===== config.mk =====
export PLATFORM = asap7
export DESIGN_NAME = operand_sweep_gen
export DESIGN_NICKNAME = d
export VERILOG_FILES = /design/src/rtl/operand_sweep_gen.sv
export SDC_FILE = /design/constraint.sdc
export NUM_CORES = 1
export LEC_CHECK = 0
export BUFFER_PORTS_ARGS = -buffer_cell BUFx2_ASAP7_75t_R
export CAP_MARGIN = 20
export CORE_ASPECT_RATIO = 0.6
export CORE_UTILIZATION = 37
export CORNER = TC
export DETAILED_ROUTE_END_ITERATION = 8
export HOLD_SLACK_MARGIN = 8.0
export PLACE_DENSITY = 0.89
export SLEW_MARGIN = 25
export SYNTH_ARGS = -nofsm -noshare
export SYNTH_HDL_FRONTEND = slang
export SYNTH_SLANG_ARGS = --single-unit

===== constraint.sdc =====
# times in ps, capacitances in fF
create_clock -name clk -period 336 [get_ports clk]
set_clock_uncertainty 20 [all_clocks]
set_input_delay 33.6 -clock clk [delete_from_list [all_inputs] [get_ports clk]]
set_output_delay 33.6 -clock clk [all_outputs]
set_load 0.5 [all_outputs]

===== src/rtl/operand_sweep_gen.sv =====
// -----------------------------------------------------------------------------
// operand_sweep_gen
//
// Purpose:
//   Exhaustive operand sweep generator. NCH operand channels of SB swept bits
//   each are stepped through every combination as a nested counter. Channel
//   NCH-1 is the fastest and channel 0 the slowest. One combination is
//   presented per beat on a valid/ready stream. A sweep is exactly
//   2^(NCH*SB) accepted beats. A response from the unit under test can
//   optionally be folded into a 32-bit rotate-XOR signature.
//
// Parameters:
//   W    width of each operand channel on out_data (1..31)
//   SB   swept bits per channel (1..W)
//   NCH  number of operand channels (1..8)
//
// Ports:
//   clk        single clock, rising edge
//   rst_n      asynchronous active-low reset
//   start      one-cycle pulse, begins a sweep (ignored while running)
//   abort      terminates the sweep, returns to IDLE (wins over start)
//   out_valid  beat on out_data is valid (only while running)
//   out_ready  sink accepts the beat
//   out_data   channel k in bits [k*W +: W], zero-extended from SB bits
//   out_last   current beat is the final beat of the sweep
//   beat_idx   flattened index {ch0, ch1, ..., ch(NCH-1)}, ch0 in the MSBs
//   busy       FSM in RUN
//   done       FSM in DONE
//   rsp        response of the unit under test, sampled on accepted beats
//   sig        response signature
//
// Configuration:
//   SWEEP_SIGNATURE_EN  when defined, sig is a rotate-XOR signature of rsp.
//                       It is cleared by an honoured start and updated on
//                       every accepted beat. When undefined, sig is tied to
//                       zero, rsp is ignored, and no signature flops exist.
// -----------------------------------------------------------------------------
module operand_sweep_gen #(
    parameter int W   = 19,
    parameter int SB  = 4,
    parameter int NCH = 3
) (
    input  logic              clk,
    input  logic              rst_n,
    input  logic              start,
    input  logic              abort,
    output logic              out_valid,
    input  logic              out_ready,
    output logic [NCH*W-1:0]  out_data,
    output logic              out_last,
    output logic [NCH*SB-1:0] beat_idx,
    output logic              busy,
    output logic              done,
    input  logic [W:0]        rsp,
    output logic [31:0]       sig
);

    localparam int IW = NCH * SB;
    localparam logic [IW-1:0] IDX_ZERO = {IW{1'b0}};
    localparam logic [IW-1:0] IDX_LAST = {IW{1'b1}};

    typedef enum logic [1:0] {
        ST_IDLE = 2'd0,
        ST_RUN  = 2'd1,
        ST_DONE = 2'd2
    } state_t;

    state_t          state_r;
    logic [IW-1:0]   idx_r;
    logic            valid_r;
    logic            last_r;
    logic            busy_r;
    logic            done_r;

    logic            accept_s;
    logic            launch_s;
    logic [IW-1:0]   idx_next_s;
    logic [NCH*W-1:0] out_data_s;

    // The channel counters are concatenated with ch0 in the MSBs and the
    // fastest channel in the LSBs. A plain binary increment of this
    // flattened index is therefore exactly the nested sweep: each SB-bit
    // field wraps from all-ones to zero and carries into the next slower
    // channel.
    function automatic logic [IW-1:0] idx_inc(input logic [IW-1:0] idx);
        return idx + IW'(1'b1);
    endfunction

    // Handshake and sweep-launch qualifiers. Abort outranks start, and
    // start is only honoured outside RUN.
    always_comb begin
        accept_s   = valid_r & out_ready;
        launch_s   = start & ~abort & (state_r != ST_RUN);
        idx_next_s = idx_inc(idx_r);
    end

    // Sweep FSM with registered stream and status outputs.
    always_ff @(posedge clk or negedge rst_n) begin
        if (!rst_n) begin
            state_r <= ST_IDLE;
            idx_r   <= IDX_ZERO;
            valid_r <= 1'b0;
            last_r  <= 1'b0;
            busy_r  <= 1'b0;
            done_r  <= 1'b0;
        end else begin
            case (state_r)
                ST_IDLE: begin
                    if (launch_s) begin
                        state_r <= ST_RUN;
                        idx_r   <= IDX_ZERO;
                        valid_r <= 1'b1;
                        last_r  <= 1'b0;
                        busy_r  <= 1'b1;
                        done_r  <= 1'b0;
                    end else begin
                        state_r <= ST_IDLE;
                        idx_r   <= IDX_ZERO;
                        valid_r <= 1'b0;
                        last_r  <= 1'b0;
                        busy_r  <= 1'b0;
                        done_r  <= 1'b0;
                    end
                end
                ST_RUN: begin
                    if (abort) begin
                        // A beat handshaken in this same cycle still counts
                        // (the signature sees it). The sweep does not
                        // complete, though.
                        state_r <= ST_IDLE;
                        idx_r   <= IDX_ZERO;
                        valid_r <= 1'b0;
                        last_r  <= 1'b0;
                        busy_r  <= 1'b0;
                        done_r  <= 1'b0;
                    end else if (accept_s) begin
                        if (last_r) begin
                            // idx_r stays at all-ones while parked in DONE.
                            state_r <= ST_DONE;
                            idx_r   <= idx_r;
                            valid_r <= 1'b0;
                            last_r  <= 1'b0;
                            busy_r  <= 1'b0;
                            done_r  <= 1'b1;
                        end else begin
                            state_r <= ST_RUN;
                            idx_r   <= idx_next_s;
                            valid_r <= 1'b1;
                            last_r  <= (idx_next_s == IDX_LAST);
                            busy_r  <= 1'b1;
                            done_r  <= 1'b0;
                        end
                    end else begin
                        // Stalled: the presented beat holds still.
                        state_r <= ST_RUN;
                        idx_r   <= idx_r;
                        valid_r <= 1'b1;
                        last_r  <= last_r;
                        busy_r  <= 1'b1;
                        done_r  <= 1'b0;
                    end
                end
                ST_DONE: begin
                    if (abort) begin
                        state_r <= ST_IDLE;
                        idx_r   <= IDX_ZERO;
                        valid_r <= 1'b0;
                        last_r  <= 1'b0;
                        busy_r  <= 1'b0;
                        done_r  <= 1'b0;
                    end else if (launch_s) begin
                        state_r <= ST_RUN;
                        idx_r   <= IDX_ZERO;
                        valid_r <= 1'b1;
                        last_r  <= 1'b0;
                        busy_r  <= 1'b1;
                        done_r  <= 1'b0;
                    end else begin
                        state_r <= ST_DONE;
                        idx_r   <= idx_r;
                        valid_r <= 1'b0;
                        last_r  <= 1'b0;
                        busy_r  <= 1'b0;
                        done_r  <= 1'b1;
                    end
                end
                default: begin
                    state_r <= ST_IDLE;
                    idx_r   <= IDX_ZERO;
                    valid_r <= 1'b0;
                    last_r  <= 1'b0;
                    busy_r  <= 1'b0;
                    done_r  <= 1'b0;
                end
            endcase
        end
    end

    // Spread the flattened index back out into zero-extended channel fields.
    // Channel k lives in index bits [(NCH-1-k)*SB +: SB].
    always_comb begin
        out_data_s = {(NCH*W){1'b0}};
        for (int k = 0; k < NCH; k++) begin
            out_data_s[k*W +: SB] = idx_r[(NCH-1-k)*SB +: SB];
        end
    end

    assign out_valid = valid_r;
    assign out_last  = last_r;
    assign out_data  = out_data_s;
    assign beat_idx  = idx_r;
    assign busy      = busy_r;
    assign done      = done_r;

`ifdef SWEEP_SIGNATURE_EN
    logic [31:0] sig_r;

    // One signature step: rotate left by one, then fold in the response.
    function automatic logic [31:0] sig_step(input logic [31:0] cur,
                                             input logic [W:0]  resp);
        return {cur[30:0], cur[31]} ^ 32'(resp);
    endfunction

    // Signature register. It clears on an honoured start and folds rsp in
    // on every accepted beat, including one accepted alongside abort.
    always_ff @(posedge clk or negedge rst_n) begin
        if (!rst_n) begin
            sig_r <= 32'h0000_0000;
        end else if (launch_s) begin
            sig_r <= 32'h0000_0000;
        end else if (accept_s) begin
            sig_r <= sig_step(sig_r, rsp);
        end else begin
            sig_r <= sig_r;
        end
    end

    assign sig = sig_r;
`else
    // Signature disabled: rsp is deliberately ignored.
    logic rsp_unused_s;
    assign rsp_unused_s = ^rsp;
    assign sig          = 32'h0000_0000;
`endif

endmodule


[After elaboration in Yosys (flattened, before gate mapping)]
Cells that the tools add are included.
Cells by class
  $add $sub $neg: 1
  bitwise gates (word level): 4
  equality and inequality tests: 7
  mux-type cells: 29
  reduce and logical (&&, ||, !) cells: 2
Operators with widths (number)
  $mux W12: 5
  $pmux W12 S2: 1
  $mux W1: 15
  $add A12 B1 Y12 const B: 1
  $eq A12 B12 Y1 const B: 1
  $mux W2: 5
  $ne A3 B3 Y1 const B: 3
  $pmux W2 S3: 1
  $and A1 B1 Y1: 3
  $pmux W1 S3: 1
  $reduce_and A3 Y1: 1
  $eq A2 B1 Y1 const B: 1
  $eq A2 B2 Y1 const B: 1
  $logic_not A2 Y1: 1
  $ne A2 B1 Y1 const B: 1
  $pmux W1 S2: 1
  $not A1 Y1: 1
Storage, ports and cells
  output and inout port bits: 105
  bits in registers: 17

[Logic depth before layout (Yosys ltp)]
Gate-level depths: netlist (run 1).
  depth in word-level cells: 6
  mapped depth: 7

[Worst setup path after synthesis (run 1)]
Ideal clock, no wire load.
  kind: register to register
  start: reg idx_r[3], in the netlist beat_idx[3]
  end: reg idx_r[11], in the netlist beat_idx[11]
  required time: 288.2 ps
  cell stages (with the launch flop): 7
  arrival: 293.0 ps
  setup time: 27.8 ps
  path slack: -4.8 ps
  cells stage by stage: DFFASRHQNx1 OR5x1 BUFx3 OR5x1 OR3x1 OR3x1 OAI21x1
On the way
  word-level cells in the longest chain between the ends: 5
Ends and longest elaborated chain
  start: declaration: RTL line 69  | logic [IW-1:0] idx_r;
  start signal: assignment: RTL line 140  | idx_r <= idx_r;
  start signal: assignment: RTL line 147  | idx_r <= idx_next_s;
  start signal: assignment: RTL line 156  | idx_r <= idx_r;
  $add A12 B1 Y12: RTL line 86  | return idx + IW'(1'b1);
  $mux W12: RTL line 137  | if (last_r) begin
  $mux W12: RTL line 136  | end else if (accept_s) begin
  $mux W12: RTL line 126  | if (abort) begin
  $pmux W12 S2: RTL line 107  | case (state_r)
No other way between the ends. The select of a mux whose other input is x is not followed.
A chain may end at the register's enable or synchronous reset.

[Worst setup path after layout (run 1)]
  start: reg state_r[0]
  end: reg idx_r[3], in the netlist beat_idx[3]
On the way
  word-level cells in the longest chain between the ends: 4
Ends and longest elaborated chain
  start: declaration: RTL line 68  | state_t state_r;
  start signal: assignment: RTL line 100  | state_r <= ST_IDLE;
  start signal: assignment: RTL line 110  | state_r <= ST_RUN;
  start signal: assignment: RTL line 117  | state_r <= ST_IDLE;
  $ne A2 B1 Y1: RTL line 93  | launch_s = start & ~abort & (state_r != ST_RUN);
  $and A1 B1 Y1: RTL line 93
  $ne A3 B3 Y1 (no source line)
  $reduce_and A3 Y1 (no source line)
Parallel ways exist; a longest one is shown, timed or not.

==> results of run 1 <==
==> cell families (layout without fill, tap and decap cells) <==
family | after synthesis | after routing
AND/OR/NAND/NOR | 37 | 37
AO/OA/AOI/OAI | 27 | 27
buffers and inverters | 112 | 63
flip-flops | 15 | 15
other | 2 | 92
==> area by class of cell <==
type	count	area [um^2]
inverters	17	0.744
flip-flops and latches	15	5.69
fillers	296	29.4
multi-input cells	64	6.30
well taps	40	1.17
tie cells	92	4.02
repair buffers	42	3.12
clock buffers	4	0.292
==> cell usage after synthesis (all sizes together) <==
cell type / number
OR3: 10
DFFASRHQN: 15
AO21: 10
INV: 17
NOR2: 3
AOI21: 6
AND4: 3
OR4: 3
OR2: 2
TIEHI: 1
OA211: 2
AND2: 3
AO32: 4
TIELO: 1
NAND2: 7
OR5: 4
AND3: 2
OAI21: 5
BUF: 95
==> how the worst max path moves through the flow <==
stage / to / start / cells past startpoint / slack (ps)
floorplan: beat_idx[11] / beat_idx[3] / 6 / 4
detailed placement: beat_idx[4] / state_r[0] / 5 / 41
global route: beat_idx[3] / state_r[0] / 5 / 24
global placement: beat_idx[11] / beat_idx[1] / 5 / 44
finish: beat_idx[3] / state_r[0] / 5 / 39
CTS: beat_idx[3] / state_r[0] / 5 / 39
==> through the flow <==
stage | hold slack, ps | worst slack (ps) | instances | util | power (mW)
final | 10.2 | 38.8 | 274 | 0.420 | 0.0753
after global routing | 9.09 | 23.6 | 274 | 0.420 | 0.0795
after CTS | 8.94 | 38.6 | 274 | 0.420 | 0.0751
after detailed placement | 23.6 | 41.0 | 264 | 0.406 | 0.0451
after global placement | 22.9 | 44.5 | 264 | 0.406 | 0.0448
after floorplan | -7.56 | 4.01 | 283 | - | 0.0566
==> registers in the layout (all words and copies together) (netlist names) <==
register  cells
beat_idx     12
out_last      1
state_r       2
==> power groups by stage <==
stage	Clock [mW]	Sequential, mW	Combinational [mW]
6_report	0.0291	0.0301	0.0162
5_1_grt	0.0315	0.0301	0.0179
4_1_cts	0.0297	0.0301	0.0153
3_5_place_dp	0	0.0311	0.0140
3_3_place_gp	0	0.0310	0.0138
2_1_floorplan	0	0.0310	0.0256
==> worst max-delay path: stages (launching register included) <==
cell and delay, ps:
DFFASRHQNx1 70, INVx1 29, OR3x1 49, AOI21x1 58, OR3x1 30, AND3x1 24
==> routing by layer <==
layer,global-route usage,vias up,part of all wire
M6,0,0,0
M4,0.0287,78,0.12
M3,0.0970,161,0.40
M2,0.131,721,0.36
M1,-,527,-
M5,0.0388,0,0.13
M7,0,-,0
==> impl_metrics.env, run 1 <==
export IMPL_status="finished, final reports clean"
export IMPL_synth_top_area_frac=0.347
export IMPL_first_pass_iters=3
export IMPL_worstHoldPathType="in2reg"
export IMPL_routed_via_density=5.43
export IMPL_finalMaxSlewViolations=0
export IMPL_cts_htree_levels=1
export IMPL_wl_m3_um=174
export IMPL_switchingPower_mw=0.0289
export IMPL_clockRootBuffer="BUFx2"
export IMPL_gp_congestion=0.544
export IMPL_grt_max_degree=16
export IMPL_cts_buffers=3
export IMPL_relSlewSlack=0.671
export IMPL_max_freq_mhz=3370
export IMPL_dpl_hpwl_um=372
export IMPL_fin_crit_sh=0.884
export IMPL_power_leakage_nw=14.5
export IMPL_final_cell_area_um2=21.3
export IMPL_track_usage=0.0592
export IMPL_syn2layout_area_growth_pct=7.97
export IMPL_ys_ff_latch=15
export IMPL_fin_crit_ps=297
export IMPL_r2r_cells=5
export IMPL_ant_nets=0
export IMPL_mostFrequentLayoutCells="TIELOx1, BUFx2, INVx1, DFFASRHQNx1, TIEHIx1"
export IMPL_wl_per_cell_um=1.60
export IMPL_rrSetupSlack_ps=39
export IMPL_yosysTopAreaCell="BUFx2"
export IMPL_cp_required_ps=343
export IMPL_seq_area_frac_synth=0.288
export IMPL_setup_viol=0
export IMPL_p_per_area_nw_per_um2=3530
export IMPL_clkPwrFrac=0.386
export IMPL_yosys_warnings=1
export IMPL_grt_pass1_wl_um=670
export IMPL_vdd_drop_max_mv=1.36
export IMPL_ctsHoldBuffers=6
export IMPL_end_kind="flip-flop"
export IMPL_worstMarginPinSlew_ps=105
export IMPL_hp_start="start"
export IMPL_drv_cap=0
export IMPL_fin_setup_tns_ps=0
export IMPL_min_to="state_r[0]"
export IMPL_grt_pass1_vias=1463
export IMPL_cts_sinks=15
export IMPL_reg2reg_to="beat_idx[3]"
export IMPL_crit_fanout=13
export IMPL_synth_simple_area_share=0.174
export IMPL_synth_xor_area_share=0
export IMPL_pwr_share_seq=0.399
export IMPL_grt_overflow=0
export IMPL_cts_resized=0
export IMPL_synth_area_per_cell_um2=0.102
export IMPL_syn_inst=193
export IMPL_postCtsSetupRepairBufs=0
export IMPL_postPlaceCellArea_um2=20.6
export IMPL_die_area_um2=87.6
export IMPL_arrival_ps=305
export IMPL_path_clk_slew_ps=26
export IMPL_clk_path_buf_depth=2
export IMPL_core_um2=50.7
export IMPL_first_iter_violations=27
export IMPL_path_class="reg2reg"
export IMPL_min_path_cells=4
export IMPL_synth_compound_area_frac=0.145
export IMPL_p_sw_frac=0.384
export IMPL_dr_wl_m4_um=51
export IMPL_io_buffers=32
export IMPL_die_x_um=11.4
export IMPL_cts_tree="built"
export IMPL_yosys_top_cells_area="BUFx2, DFFASRHQNx1, AO21x1"
export IMPL_synth_comb_area_leader="buffers and inverters"
export IMPL_mostFrequentLayoutCell="TIELOx1"
export IMPL_rows=20
export IMPL_drive_gt1_frac=0.226
export IMPL_clk_latency_ps=44
export IMPL_netlist_area_um2=19.8
export IMPL_grt_setup_unrepaired="false"
export IMPL_pin_count=130
export IMPL_die_y_um=7.66
export IMPL_vias=1487
export IMPL_nets=260
export IMPL_pwr_share_comb=0.215
export IMPL_drcViolationCount=0
export IMPL_r2r_start="state_r[0]"
export IMPL_hold_violations=0
export IMPL_wl_um=438
export IMPL_diodes=0
export IMPL_wl_m2_um=157
export IMPL_synth_cell_types=20
export IMPL_start_util=0.389
export IMPL_crit_path_start_kind="flip-flop"
export IMPL_synth_adder_area_share=0
export IMPL_p_int_mw=0.0464
Power figures use the tool's default switching activity.
==> run 2, diff against run 1 <==
ABC_AREA = 1   (was not set)
CORE_MARGIN = 1   (was not set)
CORE_UTILIZATION = 38   (was 37)
PLACE_DENSITY = 0.88   (was 0.89)
==> run 2 against run 1 <==
  * Core utilization decreased by 0.051 points
  * Clock-buffer cell count stayed put
  * Sequential power is 26% higher
  * Combinational power rose by 93%
  * Fmax grew 12%
  * Via count fell by 3.1%
  * Global-route usage fell by 0.84 points
  * First-iteration DRC count shrank 63%
  * Synthesized area increased by 12%
  * Critical endpoint is now beat_idx[7]
  * Largest power group unchanged
  * Highest routed layer unchanged
==> impl_metrics.env, run 2 <==
export IMPL_status="finished, final reports clean"
export IMPL_drv_cap=0
export IMPL_relSlewSlack=0.750
export IMPL_synth_common_cells="BUFx2, DFFASRHQNx1, INVx1"
export IMPL_p_int_mw=0.0587
export IMPL_drcViolationCount=0
export IMPL_hold_violations=0
export IMPL_mostFrequentLayoutCells="TIELOx1, BUFx2, DFFASRHQNx1, TIEHIx1, INVx1"
export IMPL_ant_nets=0
export IMPL_cts_htree_levels=1
export IMPL_use_m4=0.0300
export IMPL_routed_via_density=5.06
export IMPL_path_class="reg2reg"
export IMPL_pin_count=130
export IMPL_yosys_top_cells_area="BUFx2, DFFASRHQNx1, OAI21x1"
export IMPL_syn2layout_area_growth_pct=5.28
export IMPL_power_mw=0.0988
export IMPL_nets=269
export IMPL_yosys_warnings=1
export IMPL_grt_overflow=0
export IMPL_gp_congestion=0.529
export IMPL_cp_buffers_inverters=0
export IMPL_die_x_um=11.8
export IMPL_first_iter_violations=10
export IMPL_min_to="out_last"
export IMPL_grt_max_degree=16
export IMPL_switchingPower_mw=0.0401
export IMPL_synth_cell_types=33
export IMPL_cp_cell_sequence="NOR2x1 -> NAND2x2 -> NOR2x2 -> NAND2x2 -> XOR2x2 -> OAI21x1"
export IMPL_dpl_hpwl_um=356
export IMPL_r2r_start="beat_idx[2]"
export IMPL_synth_top_area_frac=0.297
export IMPL_yosysTopAreaCell="BUFx2"
export IMPL_cts_resized=0
export IMPL_wl_um=409
export IMPL_wl_per_cell_um=1.44
export IMPL_r2r_cells=6
export IMPL_finish_utilization=0.420
export IMPL_start_util=0.399
export IMPL_grt_m3_usage=0.0917
export IMPL_end_kind="flip-flop"
export IMPL_cts_buffers=3
export IMPL_slowest_delay_ps=80
export IMPL_rrSetupSlack_ps=72
export IMPL_arrival_ps=270
export IMPL_cpMostUsedCell="NAND2x2"
export IMPL_seq_area_frac_synth=0.257
export IMPL_ys_ff_latch=15
export IMPL_hp_start="out_ready"
export IMPL_power_leakage_nw=15.9
export IMPL_finalMaxSlewViolations=0
export IMPL_p_per_area_nw_per_um2=4250
export IMPL_worstMarginPinSlew_ps=80.1
export IMPL_clk_latency_ps=45
export IMPL_netlist_area_um2=22.1
export IMPL_clkPwrFrac=0.301
export IMPL_mostFrequentLayoutCell="TIELOx1"
export IMPL_syn_inst=204
export IMPL_cts_tree="built"
export IMPL_vias=1441
export IMPL_fin_setup_tns_ps=0
export IMPL_pwr_share_comb=0.315
export IMPL_grtUsagem2=0.0902
export IMPL_cp_required_ps=342
export IMPL_synthArstFlopShare=1.00
export IMPL_reg2reg_to="beat_idx[7]"
export IMPL_grt_setup_unrepaired="false"
export IMPL_crit_fanout=5
export IMPL_path_clk_slew_ps=29
export IMPL_rows=21
export IMPL_grt_pass1_wl_um=603
export IMPL_clockRootBuffer="BUFx2"
export IMPL_fin_crit_sh=0.786
export IMPL_drive_gt1_frac=0.305
export IMPL_diodes=0
export IMPL_clk_path_buf_depth=2
export IMPL_crit_family="simple AND/OR/NAND/NOR gates"
export IMPL_largest_reg_flops=12
export IMPL_min_path_cells=4
export IMPL_fillers=308
export IMPL_synth_most_common_cell="BUFx2"
export IMPL_grt_pass1_vias=1399
export IMPL_max_freq_mhz=3790
export IMPL_first_pass_iters=3
export IMPL_vdd_drop_max_mv=1.73
export IMPL_synth_area_per_cell_um2=0.108
export IMPL_io_buffers=32
export IMPL_core_um2=55.4
export IMPL_die_area_um2=93.7
export IMPL_worstHoldPathType="in2reg"
export IMPL_die_y_um=7.91
export IMPL_cts_sinks=15
export IMPL_p_sw_frac=0.406
export IMPL_track_usage=0.0508
export IMPL_pwr_share_seq=0.384
export IMPL_setup_viol=0
export IMPL_grt_busiest_layer="M3"
export IMPL_worst_path_max_delay_cell="DFFASRHQNx1"
export IMPL_crit_path_start_kind="flip-flop"
export IMPL_synth_main_ff_cell="DFFASRHQNx1"
export IMPL_fin_crit_ps=264
-- run 2: changes by cell type in the layout (fill, tap and decap cells not counted), sizes merged, moves of 3 or more --
cell   previous run  this run
OR3              10         2
NAND2             7        14
NOR2              3        10
OAI21             5        10
BUF              46        42
INV              17        21
NAND3             0         4
OR5               4         0
AO21             10         7
AO32              4         1
AOI21             6         3
OA21              0         3
XOR2              0         3
-- run 2: layout make-up --
type / instances / area [um^2] / share of cell area
Tie cell: 92 / 4.02 / 0.173
Timing Repair Buffer: 38 / 2.77 / 0.119
Multi-Input combinational cell: 73 / 8.19 / 0.352
Tap cell: 42 / 1.22 / 0.0526
Inverter: 21 / 1.08 / 0.0464
Sequential cell: 15 / 5.69 / 0.244
Clock buffer: 4 / 0.292 / 0.0125
-- run 2: how the worst max path moves through the flow --
stage                startpoint           to  slack [ps]  cells past startpoint
floorplan           beat_idx[2]  beat_idx[7]          93                      6
global placement    beat_idx[1]  beat_idx[7]          73                      6
detailed placement  beat_idx[1]  beat_idx[7]          71                      6
CTS                 beat_idx[2]  beat_idx[7]          73                      6
global route        beat_idx[2]  beat_idx[7]          62                      6
finish              beat_idx[2]  beat_idx[7]          72                      6
-- run 2: stage by stage --
stage               hold slack [ps]  instances  instance area [um^2]  worst slack, ps
finish                         9.93        285                  23.3             71.8
global route                   9.16        285                  23.3             62.5
CTS                            9.20        285                  23.3             72.9
detailed placement             23.9        275                  22.5             71.0
global placement               23.0        275                  22.5             73.3
floorplan                     -7.56        294                  26.0             92.6
-- run 2: power groups by stage --
stage	registers, mW	clock network [mW]	logic [mW]
after floorplan	0.0383	0	0.0388
after global placement	0.0389	0	0.0286
after detailed placement	0.0390	0	0.0290
after CTS	0.0379	0.0302	0.0305
after global routing	0.0381	0.0318	0.0333
final	0.0379	0.0297	0.0312
-- run 2: repair_timing --
item	in CTS	in global routing
hold buffers	6	0
hold endpoints to repair	17	0
setup buffers	0	0
-- run 2: cells by family after synthesis --
logic type / synth area share
AOI/OAI and AO/OA: 0.129
xor gates and xnor gates: 0.0290
buffers and inverters: 0.368
DFF: 0.257
other: 0.00396
and+or+nand+nor: 0.212
-- run 2: worst register-to-register path: cells and delay by family, from the launching register on --
kind	cells	stage delay, ps
xor gates and xnor gates	1	31
and+or+nand+nor	4	103
DFF	1	80
AOI/OAI and AO/OA	1	12
-- run 2: metal layers --
layer	wire length, um	part of all wire	up-vias
M7	0	0	-
M6	0	0	0
M5	74	0.18	0
M4	45	0.11	94
M3	171	0.42	139
M2	118	0.29	681
M1	-	-	527
